==> config.mk <==
export PLATFORM = ihp-sg13g2
export DESIGN_NAME = pe_sched
export DESIGN_NICKNAME = d
export VERILOG_FILES = /design/src/rtl/pe_sched_pkg.sv /design/src/rtl/pe_sched_pe.sv /design/src/rtl/pe_sched.sv
export SDC_FILE = /design/constraint.sdc
export NUM_CORES = 2
export LEC_CHECK = 0
export BUFFER_PORTS_ARGS = -buffer_cell sg13g2_buf_2
export CORE_ASPECT_RATIO = 0.7
export CORE_UTILIZATION = 40
export CTS_BUF_LIST = sg13g2_buf_16
export CTS_CLUSTER_SIZE = 6
export DETAILED_ROUTE_END_ITERATION = 8
export PLACE_DENSITY = 0.66
export SLEW_MARGIN = 20
export SYNTH_ARGS = -nofsm -noshare
export SYNTH_HDL_FRONTEND = slang
export SYNTH_SLANG_ARGS = --single-unit
==> constraint.sdc <==
create_clock -name i_clk -period 14.9 [get_ports i_clk]
set_input_delay 0 -clock i_clk [delete_from_list [all_inputs] [get_ports i_clk]]
set_output_delay 0 -clock i_clk [all_outputs]
set_load 0.01 [all_outputs]
==> src/rtl/pe_sched_pkg.sv <==
// Shared widths, fixed-point scaling and FSM state encoding for the pe_sched window scheduler.
package pe_sched_pkg;

  localparam int BIT_W    = 8;
  localparam int WIN_W    = 144;
  localparam int RES_W    = 16;
  localparam int PROD_LSB = 4;
  localparam int N_TAPS   = WIN_W / BIT_W;

  typedef enum logic [2:0] {
    S_IDLE,
    S_REQ,
    S_CALC,
    S_OUT,
    S_DONE
  } state_t;

endpackage

==> src/rtl/pe_sched_pe.sv <==
// Combinational 18-tap signed MAC: Q4.4 x Q4.4 products rescaled to Q4.4, summed, and rescaled again.
module pe
  import pe_sched_pkg::*;
(
  input  logic [WIN_W-1:0] win,
  input  logic [WIN_W-1:0] kern,
  output logic [RES_W-1:0] res
);

  logic signed [BIT_W-1:0]   a;
  logic signed [BIT_W-1:0]   b;
  logic signed [2*BIT_W-1:0] prod;
  logic signed [RES_W-1:0]   acc;

  // The accumulated sum goes through the same [11:4] window as each product before sign extension.
  always_comb begin
    a    = '0;
    b    = '0;
    prod = '0;
    acc  = '0;
    for (int k = 0; k < N_TAPS; k++) begin
      a    = win[k*BIT_W +: BIT_W];
      b    = kern[k*BIT_W +: BIT_W];
      prod = (2*BIT_W)'(a) * (2*BIT_W)'(b);
      acc  = acc + RES_W'(signed'(BIT_W'(prod >>> PROD_LSB)));
    end
    res = RES_W'(signed'(BIT_W'(acc >>> PROD_LSB)));
  end

endmodule

==> src/rtl/pe_sched.sv <==
// Raster-order 3x3x2 window scheduler feeding one PE; optional ReLU clamp via PE_SCHED_RELU_EN.
//
// state  | meaning
// IDLE   | waiting for i_start; kernel latched on accept
// REQ    | o_win_req high for current row/col until i_win_vld
// CALC   | PE result registered into o_res_data
// OUT    | o_res_vld high until i_res_rdy; then advance col/row
// DONE   | one-cycle o_done pulse, back to IDLE
module pe_sched
  import pe_sched_pkg::*;
#(
  parameter int IMG_W = 8,
  parameter int IMG_H = 8
) (
  input  logic             i_clk,
  input  logic             i_rst,
  input  logic             i_start,
  input  logic [WIN_W-1:0] i_kernal,
  output logic             o_busy,
  output logic             o_done,
  output logic             o_win_req,
  output logic [7:0]       o_win_row,
  output logic [7:0]       o_win_col,
  input  logic             i_win_vld,
  input  logic [WIN_W-1:0] i_win_data,
  output logic             o_res_vld,
  input  logic             i_res_rdy,
  output logic [RES_W-1:0] o_res_data
);

  localparam logic [7:0] COL_LAST = 8'(IMG_W - 3);
  localparam logic [7:0] ROW_LAST = 8'(IMG_H - 3);

  state_t           state;
  logic [WIN_W-1:0] kern_q;
  logic [WIN_W-1:0] win_q;
  logic [7:0]       row_q;
  logic [7:0]       col_q;
  logic [RES_W-1:0] pe_res;
  logic [RES_W-1:0] res_out;

  pe u_pe (
    .win  (win_q),
    .kern (kern_q),
    .res  (pe_res)
  );

`ifdef PE_SCHED_RELU_EN
  assign res_out = pe_res[RES_W-1] ? '0 : pe_res;
`else
  assign res_out = pe_res;
`endif

  assign o_win_row = row_q;
  assign o_win_col = col_q;

  always_ff @(posedge i_clk) begin
    if (i_rst) begin
      state      <= S_IDLE;
      kern_q     <= '0;
      win_q      <= '0;
      row_q      <= '0;
      col_q      <= '0;
      o_busy     <= 1'b0;
      o_done     <= 1'b0;
      o_win_req  <= 1'b0;
      o_res_vld  <= 1'b0;
      o_res_data <= '0;
    end else begin
      o_done <= 1'b0;
      unique case (state)
        S_IDLE: begin
          if (i_start) begin
            kern_q    <= i_kernal;
            row_q     <= '0;
            col_q     <= '0;
            o_busy    <= 1'b1;
            o_win_req <= 1'b1;
            state     <= S_REQ;
          end
        end
        S_REQ: begin
          if (i_win_vld) begin
            win_q     <= i_win_data;
            o_win_req <= 1'b0;
            state     <= S_CALC;
          end
        end
        S_CALC: begin
          o_res_data <= res_out;
          o_res_vld  <= 1'b1;
          state      <= S_OUT;
        end
        S_OUT: begin
          if (i_res_rdy) begin
            o_res_vld <= 1'b0;
            if (col_q == COL_LAST) begin
              col_q <= '0;
              if (row_q == ROW_LAST) begin
                row_q  <= '0;
                o_done <= 1'b1;
                state  <= S_DONE;
              end else begin
                row_q     <= row_q + 8'd1;
                o_win_req <= 1'b1;
                state     <= S_REQ;
              end
            end else begin
              col_q     <= col_q + 8'd1;
              o_win_req <= 1'b1;
              state     <= S_REQ;
            end
          end
        end
        S_DONE: begin
          o_busy <= 1'b0;
          state  <= S_IDLE;
        end
        default: state <= S_IDLE;
      endcase
    end
  end

endmodule

==> ihp-sg13g2_excerpts/config.mk <==
# Excerpt of ihp-sg13g2/config.mk
# A value set with ?= is a default, which the design's own settings replace.
export DONT_USE_CELLS += \
sg13g2_lgcp_1 \
sg13g2_sighold \
sg13g2_slgcp_1 \
sg13g2_dfrbp_2
export IO_PLACER_V ?= Metal2
export IO_PLACER_H ?= Metal3
export MIN_ROUTING_LAYER    ?= Metal2
export MAX_ROUTING_LAYER    ?= Metal5
==> ihp-sg13g2_excerpts/tech.lef <==
# Excerpt of ihp-sg13g2/lef/sg13g2_tech.lef
LAYER Metal1
  TYPE ROUTING ;
  DIRECTION HORIZONTAL ;
  PITCH 0.42 ;
  WIDTH 0.16 ;
END Metal1
LAYER Metal2
  TYPE ROUTING ;
  DIRECTION VERTICAL ;
  PITCH 0.48 ;
  WIDTH 0.20 ;
END Metal2
LAYER Metal3
  TYPE ROUTING ;
  DIRECTION HORIZONTAL ;
  PITCH 0.42 ;
  WIDTH 0.20 ;
END Metal3
LAYER Metal4
  TYPE ROUTING ;
  DIRECTION VERTICAL ;
  PITCH 0.48 ;
  WIDTH 0.20 ;
END Metal4
LAYER Metal5
  TYPE ROUTING ;
  DIRECTION HORIZONTAL ;
  PITCH 0.42 ;
  WIDTH 0.20 ;
END Metal5
# Excerpt of ihp-sg13g2/lef/sg13g2_stdcell.lef
SITE CoreSite
  CLASS CORE ;
  SIZE 0.48 BY 3.78 ;
END CoreSite
==> ihp-sg13g2_excerpts/setRC.tcl <==
# Excerpt of ihp-sg13g2/setRC.tcl
# kohm/um and pF/um, for estimates until the routed wires are extracted.
set_layer_rc -layer Metal2 -resistance 2.53519E-03 -capacitance 1.69121E-04
set_layer_rc -layer Metal3 -resistance 1.54329E-03 -capacitance 1.82832E-04
set_layer_rc -layer Metal4 -resistance 6.31424E-04 -capacitance 1.66454E-04
set_layer_rc -layer Metal5 -resistance 6.84051E-04 -capacitance 8.57431E-05
set_wire_rc -signal -resistance 2.07259E-03 -capacitance 1.73072E-04
set_wire_rc -clock -resistance 2.48603E-03 -capacitance 1.44812E-04
==> ihp-sg13g2_excerpts/cells.lib <==
/* An excerpt, not the whole library; the values are those that the flow read. It holds, for a
   selection of cell families, the type with the most instances after synthesis. Some cells of the
   worst setup path after synthesis are included. Delay tables are given for some arcs of that path.
   Of an arc's conditions, only those that set its delay on the path are kept. Further tables are
   examples, with their first few index points only. Other cells, attributes and tables are omitted.
   */
/* ihp-sg13g2/lib/sg13g2_stdcell_typ_1p20V_25C.lib */
library (sg13g2_stdcell_typ_1p20V_25C) {
  delay_model : table_lookup;
  capacitive_load_unit (1,pf);
  leakage_power_unit : "1pW";
  time_unit : "1ns";
  voltage_unit : "1V";
  nom_temperature : 25;
  nom_voltage : 1.2;
  operating_conditions (sg13g2_stdcell_typ_1p20V_25C) {
    process : 1;
    temperature : 25;
    voltage : 1.2;
  }
  power_lut_template (POWER_7x7ds1) {
    variable_1 : input_transition_time;
    variable_2 : total_output_net_capacitance;
  }
  lu_table_template (TIMING_DELAY_7x7ds1) {
    variable_1 : input_net_transition;
    variable_2 : total_output_net_capacitance;
  }
  cell (sg13g2_buf_1) {
    area : 7.2576;
    cell_leakage_power : 110.317;
    pin (X) {
      direction : "output";
      function : "A";
    }
    pin (A) {
      direction : "input";
      capacitance : 0.00226339;
      rise_capacitance : 0.00229273;
      fall_capacitance : 0.00223405;
    }
  }
  cell (sg13g2_dfrbpq_1) {
    area : 48.9888;
    pin (Q) {
      direction : "output";
      function : "IQ";
      timing () {
        related_pin : "CLK";
        timing_sense : non_unate;
        timing_type : rising_edge;
        cell_rise (TIMING_DELAY_7x7ds1) {
          index_1 ("0.0186, 0.0966, 0.174, 0.3294, 0.6408, 1.263, 2.5074");
          index_2 ("0.001, 0.0234, 0.039, 0.0648, 0.108, 0.18, 0.3");
          values ( \
            "0.156312, 0.221556, 0.264872, 0.336742, 0.456284, 0.655461, 0.98727", \
            "0.193883, 0.259702, 0.303134, 0.374646, 0.494267, 0.693571, 1.02603", \
            "0.219552, 0.28525, 0.328671, 0.400172, 0.519756, 0.718981, 1.05283", \
            "0.258003, 0.323679, 0.367198, 0.438686, 0.558207, 0.75734, 1.0894", \
            "0.313349, 0.378983, 0.422406, 0.494019, 0.613563, 0.812697, 1.14462", \
            "0.389671, 0.455303, 0.498808, 0.570266, 0.689911, 0.889149, 1.22102", \
            "0.492522, 0.55849, 0.601935, 0.673454, 0.793027, 0.992345, 1.32417" \
          );
        }
      }
    }
    pin (CLK) {
      direction : "input";
      capacitance : 0.00276968;
      rise_capacitance : 0.00296935;
      fall_capacitance : 0.00253673;
    }
    pin (D) {
      direction : "input";
      capacitance : 0.00141962;
      rise_capacitance : 0.00140953;
      fall_capacitance : 0.00142972;
    }
    pin (RESET_B) {
      direction : "input";
      capacitance : 0.00508666;
      rise_capacitance : 0.00509659;
      fall_capacitance : 0.00507838;
    }
    ff (IQ,IQN) {
      clear : "RESET_B'";
      clocked_on : "CLK";
      next_state : "D";
    }
  }
  cell (sg13g2_nand2_1) {
    area : 7.2576;
    cell_leakage_power : 81.2456;
    pin (Y) {
      direction : "output";
      function : "!(A*B)";
      internal_power () {
        related_pin : "B";
        rise_power (POWER_7x7ds1) {
          index_1 ("0.0186, 0.0966, 0.174");
          index_2 ("0.001, 0.0234, 0.039");
          values ( \
            "0.00191815, 0.00206323, 0.00203896", \
            "0.00176814, 0.00192937, 0.00193448", \
            "0.00188254, 0.00186873, 0.00190522" \
          );
        }
      }
    }
    pin (A) {
      direction : "input";
      capacitance : 0.00288593;
      rise_capacitance : 0.00292764;
      fall_capacitance : 0.00284422;
    }
    pin (B) {
      direction : "input";
      capacitance : 0.00297812;
      rise_capacitance : 0.00309603;
      fall_capacitance : 0.0028602;
    }
  }
  cell (sg13g2_o21ai_1) {
    area : 9.072;
    cell_leakage_power : 126.64;
    pin (Y) {
      direction : "output";
      function : "!((A1+A2)*B1)";
    }
    pin (A1) {
      direction : "input";
      capacitance : 0.00337155;
      rise_capacitance : 0.00346418;
      fall_capacitance : 0.00327892;
    }
    pin (A2) {
      direction : "input";
      capacitance : 0.0033406;
      rise_capacitance : 0.00352754;
      fall_capacitance : 0.00315366;
    }
    pin (B1) {
      direction : "input";
      capacitance : 0.00320963;
      rise_capacitance : 0.00329962;
      fall_capacitance : 0.00311964;
    }
  }
  cell (sg13g2_xnor2_1) {
    area : 14.5152;
    cell_leakage_power : 194.767;
    pin (Y) {
      direction : "output";
      function : "!(A^B)";
      internal_power () {
        related_pin : "B";
        rise_power (POWER_7x7ds1) {
          index_1 ("0.0186, 0.0966");
          index_2 ("0.001, 0.0234");
          values ( \
            "0.00795466, 0.0079216", \
            "0.00761747, 0.00777512" \
          );
        }
      }
    }
    pin (A) {
      direction : "input";
      capacitance : 0.00562179;
      rise_capacitance : 0.00565498;
      fall_capacitance : 0.0055886;
    }
    pin (B) {
      direction : "input";
      capacitance : 0.00508831;
      rise_capacitance : 0.00510961;
      fall_capacitance : 0.00506701;
    }
  }
  cell (sg13g2_xor2_1) {
    area : 14.5152;
    pin (X) {
      direction : "output";
      function : "(A^B)";
      timing () {
        related_pin : "A";
        timing_sense : positive_unate;
        timing_type : combinational;
        when : "!B";
        cell_rise (TIMING_DELAY_7x7ds1) {
          index_1 ("0.0186, 0.0966, 0.174, 0.3294, 0.6408, 1.263, 2.5074");
          index_2 ("0.001, 0.0234, 0.039, 0.0648, 0.108, 0.18, 0.3");
          values ( \
            "0.0718354, 0.20564, 0.296091, 0.445045, 0.694123, 1.10901, 1.8009", \
            "0.108702, 0.241829, 0.332504, 0.481608, 0.731002, 1.14627, 1.83807", \
            "0.133612, 0.266107, 0.356604, 0.505868, 0.755481, 1.17018, 1.86198", \
            "0.170334, 0.302101, 0.392365, 0.541445, 0.790967, 1.2063, 1.8977", \
            "0.222817, 0.356297, 0.446345, 0.594935, 0.844276, 1.25952, 1.95092", \
            "0.293503, 0.432867, 0.521934, 0.669898, 0.91868, 1.33356, 2.0253", \
            "0.387629, 0.541088, 0.629822, 0.776436, 1.02483, 1.43892, 2.13028" \
          );
        }
      }
    }
    pin (A) {
      direction : "input";
      capacitance : 0.00574527;
      rise_capacitance : 0.00581365;
      fall_capacitance : 0.00567688;
    }
    pin (B) {
      direction : "input";
      capacitance : 0.00513561;
      rise_capacitance : 0.00521677;
      fall_capacitance : 0.00505445;
    }
  }
}
**Yosys cells after proc, flatten, opt, wreduce, memory -nomap -nowiden**

Cells that the tools add are included.
Widths: inputs -> output; s select.

- Input bits: 293
- Logic and storage cells: 99
- Register bits: 319

- Multiply operators: 18
- Eq/ne operators: 11
- Reductions and logical operators: 14
- Bitwise gates (word level): 3
- Add/sub/neg operators: 19
- Multiplexer cells: 24

Operators by type and width:

| kind | number |
|---|---|
| $mul 8x8->12 | 18 |
| $add 12x8->12 | 14 |
| $mux 8 | 6 |
| $pmux 8 s2 | 2 |
| $add 8x1->8 const B | 2 |
| $eq 8x3->1 const B | 2 |
| $mux 3 | 5 |
| $pmux 3 s4 | 1 |
| $add 10x8->11 | 1 |
| $add 9x8->10 | 1 |
| $add 8x8->9 | 1 |
| $ne 2x2->1 const B | 4 |
| $reduce_and 2->1 | 4 |
| $mux 1 | 7 |
| $eq 3x2->1 const B | 2 |
| $reduce_and 3->1 | 2 |
| $reduce_bool 2->1 | 3 |
| $reduce_and 5->1 | 1 |
| $pmux 1 s2 | 2 |
| $reduce_and 4->1 | 1 |
| $reduce_or 4->1 | 1 |
| $eq 3x1->1 const B | 1 |
| $eq 3x3->1 const B | 1 |
| $logic_not 3->1 | 1 |
| other kinds (4) | 6 |

**Logic depth before layout (Yosys ltp)**

- Depth after elaboration: 18
- Mapped depth: 51
- Depth with buffers taken out: 35

**Hierarchy**

Synthesis repeated with hierarchy kept, for this count alone.

- Cell total of the unflattened synthesis: 10349
- Area total of the unflattened synthesis: 116505.0 µm²

By module, submodules not included:

| module | cells an instance | area each (µm²) | instances | sequential area each (µm²) |
|---|---|---|---|---|
| pe | 8874 | 90836.7 | 1 | 0.0 |
| pe_sched | 1475 | 25668.2 | 1 | 16019.3 |

**Least setup slack after synthesis**

OpenSTA, ideal clock, no wires.

- Path type: register to register
- Start: register win_q[12]
- End: register o_res_data[7] (netlist name)
- Required time: 14776 ps
- Path slack: 9544 ps
- Path buffers: 10
- Cell stages (with the launch flop): 45
- Setup time: 124 ps
- Data arrival time: 5232 ps
- Path through: dfrbpq_1 buf_8 buf_8 nand2_2 xor2_1 xnor2_1 xor2_1 buf_4 xnor2_1 xnor2_1 xnor2_1 buf_8 xnor2_1 a21o_2 buf_8 a221oi_1 nor4_2 buf_8 [... 9 more ...] xnor2_1 nor3_2 o21ai_1 xnor2_1 xnor2_1 buf_8 xnor2_1 xor2_1 xnor2_1 nand2b_1 buf_8 a21oi_1 a221oi_1 buf_2 a21oi_2 or3_1 a21o_1 a21oi_2

- Longest elaborated chain between the ends: 18

Ends and longest elaborated chain:

| item | line | RTL |
|---|---|---|
| start, declared | pe_sched.sv:36 | `logic [WIN_W-1:0] win_q;` |
| start signal, assigned | pe_sched.sv:84 | `win_q <= i_win_data;` |
| $mul 8x8->12 | pe_sched_pe.sv:24 | `prod = (2*BIT_W)'(a) * (2*BIT_W)'(b);` |
| $add 8x8->9 | pe_sched_pe.sv:25 | `acc = acc + RES_W'(signed'(BIT_W'(prod >>> PROD_LSB)));` |
| $add 9x8->10 | pe_sched_pe.sv:25 |  |
| $add 10x8->11 | pe_sched_pe.sv:25 |  |
| $add 12x8->12 (14 in series) | pe_sched_pe.sv:25 |  |

Every way passes these cells.
A chain may end at the register's enable or synchronous reset.

**Worst setup path after layout**

- Start: register kern_q[11]
- End: register o_res_data[7] (netlist name)

- Longest elaborated chain between the ends: 18

Ends and longest elaborated chain:

| item | line | RTL |
|---|---|---|
| start, declared | pe_sched.sv:35 | `logic [WIN_W-1:0] kern_q;` |
| start signal, assigned | pe_sched.sv:74 | `kern_q <= i_kernal;` |
| $mul 8x8->12 | pe_sched_pe.sv:24 |  |
| $add 8x8->9 | pe_sched_pe.sv:25 |  |
| $add 9x8->10 | pe_sched_pe.sv:25 |  |
| $add 10x8->11 | pe_sched_pe.sv:25 |  |
| $add 12x8->12 (14 in series) | pe_sched_pe.sv:25 |  |

Every way passes these cells.

**The excerpt's cells in the synthesized netlist**

Cells by type:

| library cell | number | area of all instances (µm²) |
|---|---|---|
| nand2_1 | 1949 | 14145.1 |
| xnor2_1 | 1296 | 18811.7 |
| buf_1 | 1024 | 7431.8 |
| o21ai_1 | 891 | 8083.2 |
| xor2_1 | 467 | 6778.6 |
| dfrbpq_1 | 319 | 15627.4 |
| other types (34) | 4283 | 41048.4 |
| total | 10229 | 111926.1 |

**Worst setup path after synthesis, arc by arc**

OpenSTA, ideal clock, no wires.

- Path type: register to register
- Launch clock arrival: 0.0000 ns

Arcs:

| library cell | timing arc | transitions | input slew (ns) | fanout | load capacitance (pF) | arc delay (ns) |
|---|---|---|---|---|---|---|
| dfrbpq_1 | CLK->Q | rise->rise | 0.0000 | 1 | 0.0087 | 0.1698 |
| buf_8 | A->X | rise->rise | 0.0467 | 4 | 0.0177 | 0.0761 |
| buf_8 | A->X | rise->rise | 0.0237 | 10 | 0.0340 | 0.0713 |
| nand2_2 | A->Y | rise->fall | 0.0305 | 3 | 0.0107 | 0.0530 |
| xor2_1 | A->X | fall->fall | 0.0458 | 1 | 0.0051 | 0.1090 |
| xnor2_1 | B->Y | fall->rise | 0.0544 | 4 | 0.0175 | 0.1605 |
| xor2_1 | A->X | rise->rise | 0.1751 | 1 | 0.0039 | 0.1508 |
| buf_4 | A->X | rise->rise | 0.0732 | 5 | 0.0193 | 0.1152 |
| xnor2_1 | A->Y | rise->rise | 0.0386 | 1 | 0.0051 | 0.0934 |
| xnor2_1 | B->Y | rise->rise | 0.0802 | 4 | 0.0138 | 0.1490 |
| xnor2_1 | B->Y | rise->rise | 0.1476 | 1 | 0.0087 | 0.1394 |
| buf_8 | A->X | rise->rise | 0.1190 | 6 | 0.0221 | 0.1092 |
| [... 21 more ...] | -- | -- | -- | -- | -- | -- |
| xnor2_1 | A->Y | rise->rise | 0.0318 | 4 | 0.0154 | 0.1446 |
| xor2_1 | A->X | rise->rise | 0.1599 | 1 | 0.0051 | 0.1534 |
| xnor2_1 | B->Y | rise->rise | 0.0814 | 5 | 0.0168 | 0.1681 |
| nand2b_1 | A_N->Y | rise->rise | 0.1706 | 1 | 0.0087 | 0.1285 |
| buf_8 | A->X | rise->rise | 0.0620 | 5 | 0.0151 | 0.0825 |
| a21oi_1 | A2->Y | rise->fall | 0.0232 | 1 | 0.0030 | 0.0537 |
| a221oi_1 | A2->Y | fall->rise | 0.0490 | 1 | 0.0027 | 0.1453 |
| buf_2 | A->X | rise->rise | 0.1035 | 3 | 0.0144 | 0.1166 |
| a21oi_2 | A1->Y | rise->fall | 0.0441 | 2 | 0.0058 | 0.0558 |
| or3_1 | B->X | fall->fall | 0.0473 | 1 | 0.0028 | 0.1444 |
| a21o_1 | A2->X | fall->fall | 0.0337 | 1 | 0.0060 | 0.1210 |
| a21oi_2 | A2->Y | fall->rise | 0.0364 | 1 | 0.0014 | 0.0585 |

- Data arrival time: 5.2317 ns
- Required time: 14.7756 ns
- Path slack: 9.5440 ns

==> impl_metrics.py <==
metrics = {
    "run_status": {
        "status": "finished, final reports clean",
    },
    "cells_and_area": {
        "nFillCells": 17800,
        "area_growth_pct": 6.14,
        "drive_gt1_share_pct": 3.96,
        "fin_util_pct": 42.9,
        "multi_input_area_um2": 83900,
        "diodes": 0,
        "regArea_um2": 15600,
        "nets": 10900,
    },
    "logic_synthesis": {
        "syn_area_um2": 112000,
        "yosys_warnings": 1,
        "synth_common_cells": "1,949 x nand2_1, 1,296 x xnor2_1, 1,024 x buf_1",
        "syn_avg_cell_area_um2": 10.9,
        "yosysTopAreaCell": "xnor2_1",
        "synth_flop_cell": "dfrbpq_1",
        "synth_comb_area_leader": "simple AND/OR/NAND/NOR gates",
        "synth_xor_xnor_area_share_pct": 22.9,
        "synth.mux.area_fraction_pct": 1.02,
        "yosys-top-cells-area": "xnor2_1 17%, dfrbpq_1 14%, nand2_1 13%, o21ai_1 7.2%, a21oi_1 6.7%",
        "postSynthCellCount": 10200,
        "synth_compound_area_share_pct": 19.9,
        "yosys_register_bits": 319,
        "synth-simple-area-share_pct": 31.2,
        "yosysMostFrequentCell": "nand2_1",
        "synth_top_cell_area_share_pct": 16.8,
        "yosysSeqAreaShare_pct": 14.0,
        "yosys.cell_types.count": 40,
    },
    "sta": {
        "slew_headroom_pct": 76.8,
        "worstMarginPinSlew_ns": 0.583,
        "fin_worst_skew_ns": 0.0128,
        "drv_fanout": 0,
        "fin_tns_setup_ns": 0,
        "post-route-period-util_pct": 48.1,
        "rsz0062_at_grt": "false",
        "hold_viol": 0,
        "drv_slew": 0,
        "post-route-min-period_ns": 7.17,
        "max_freq_mhz": 140,
        "setup_viol": 0,
    },
    "place": {
        "place.gp.congestion": 0.498,
        "hpwlAfterDp_mm": 218,
        "io_buffers": 328,
    },
    "worst_setup_path": {
        "cp_data_required_time_ns": 15.10,
        "path_class": "reg2reg",
        "cp_max_fo": 8,
        "crit_slowest_cell": "a221oi_1",
        "slowest_delay_ns": 0.45,
        "crit_top_cell": "xnor2_1",
        "cp-start-kind": "flop",
        "crit_arrival_ns": 7.36,
        "endpoint_kind": "flop",
    },
    "global_routing": {
        "overflow": 0,
        "grt_usage_pct": 10.3,
        "antenna_found_initial": 0,
        "first_global_vias": 63000,
        "grt_pass1_wl_mm": 408,
        "grt_max_degree": 9,
    },
    "routing": {
        "via_count": 64800,
        "drt_iter0_drc": 3628,
        "routed_wirelength_mm": 264,
        "wl_metal4_mm": 10.2,
        "wirelength_metal2_mm": 130,
        "drc_errors": 0,
        "drt_first_pass_iters": 5,
        "wl_per_cell_um": 25.0,
        "ant_nets": 0,
        "vias_per_cell": 6.13,
        "wl_metal3_mm": 124,
    },
    "floorplan": {
        "start_util_pct": 40.4,
        "taps": 0,
        "die_h_um": 478,
        "die_area_um2": 319000,
        "ioPinCount": 329,
        "die_x_um": 667,
        "coreArea_um2": 277000,
        "row_count": 116,
    },
    "clock_tree": {
        "clk_pin_slew_ns": 0.03,
        "htreeDepth": 3,
        "cts.sinks": 319,
        "cts_buffers": 63,
        "cts_post_setup_buffers_inserted": 0,
        "clk_path_buf_depth": 3,
        "cts_tree": "built",
        "insertion_delay_ns": 0.34,
        "post_cts_resized": 0,
        "cts-root-buf": "buf_16",
    },
    "power_and_ir_drop": {
        "p_per_area_nw_per_um2": 41.6,
        "power.leakage_nw": 10400,
        "total_power_mw": 4.94,
        "peakVddDrop_mv": 6.24,
    },
    "worst_hold_path": {
        "hp-class": "in2reg",
    },
    "job": {
        "max-cap-violations": 0,
    },
}
[worst paths after layout]
| check | from | to | slack [ns] | cells past startpoint |
|---|---|---|---|---|
| max reg2reg | kern_q[11]$_SDFFE_PP0P_ | o_res_data[7]$_SDFFE_PP0P_ | 7.73 | 35 |
| min reg2reg | win_q[130]$_SDFFE_PP0P_ | win_q[130]$_SDFFE_PP0P_ | 0.29 | 2 |
| max | kern_q[11]$_SDFFE_PP0P_ | o_res_data[7]$_SDFFE_PP0P_ | 7.73 | 35 |
| min | i_rst | kern_q[37]$_SDFFE_PP0P_ | 0.11 | 3 |
[layer usage]
layer	global-route usage, %	vias to the layer above	share of wire, %
Metal5	0	-	0.053
Metal1	-	33700	-
Metal2	23.5	29300	49
Metal3	18.0	1800	47
Metal4	0.188	20	3.9
[cell usage in the layout, fill, tap and decap left out, types with 7 or more instances in the layout]
master         Yosys  layout
buf_1           1024     636
dlygate4sd3_1      0     303
and4_1            26      26
dfrbpq_1         319     319
buf_16             0      65
nand4_1          142     142
o21ai_1          891     891
nand2b_1         268     268
nand3b_1          46      46
nand2_1         1949    1949
or3_1             45      45
inv_1            263     264
nand3_1          205     205
a21oi_1          825     825
tiehi              1     319
and2_1           281     281
mux2_1            61      61
nor4_1            29      29
buf_2            176     328
or2_1            204     204
and3_1            35      35
xnor2_1         1296    1296
nor2b_1          204     204
a22oi_1          256     256
a221oi_1         109     109
nor3_1           165     165
or4_1              7       7
a21o_1           175     175
nor2_1           629     629
xor2_1           467     467
[power breakdown]
part	switching [mW]	internal, mW
registers	0.0541	1.23
clock network	0.342	0.633
logic	1.54	1.13
total	1.93	3.00
[kinds of logic (layout without fill, tap and decap cells)]
group	Yosys count	in the layout
simple gates	4252	4252
flops	319	319
mux	62	62
buf+inv	1569	1598
xor+xnor	1763	1763
other cells	1	319
compound gates	2263	2263
[layout make-up]
| class | instances | area share, % |
|---|---|---|
| Clock buffer | 65 | 2.48 |
| Clock inverter | 2 | 0.0137 |
| Inverter | 264 | 1.21 |
| Multi-Input combinational cell | 8340 | 70.6 |
| Sequential cell | 319 | 13.2 |
| Tie cell | 319 | 1.95 |
| Timing Repair Buffer | 1267 | 10.6 |
[worst max-delay path: cells and delay by family, from the launching register on]
family          cells  cell delay [ns]
xor+xnor           11             2.61
compound gates     10             1.89
simple gates       11             1.71
buf+inv             2             0.38
flops               1             0.26
mux                 1             0.14
[through the flow]
step	area [um2]	worst slack [ns]	instances	hold WS, ns
5_1_grt	119000	7.13	10600	0.0411
6_report	119000	7.73	10600	0.110
3_3_place_gp	111000	8.13	10200	0.172
2_1_floorplan	114000	9.54	10500	0.106
3_5_place_dp	111000	7.90	10200	0.174
4_1_cts	119000	7.87	10600	0.00144
[timing repair]
action / 4_1_cts / 5_1_grt
hold buffers: 303 / 0
hold endpoints to repair: 299 / 0
endpoints found under the setup margin: 0 / 0
[state kept, by name, indices dropped and copies added, names as in the netlist, 3 cells and up]
signal	flops
kern_q	144
win_q	144
o_res_data	8
o_win_col	8
o_win_row	8
state	3
(Power assumes the default switching activity.)
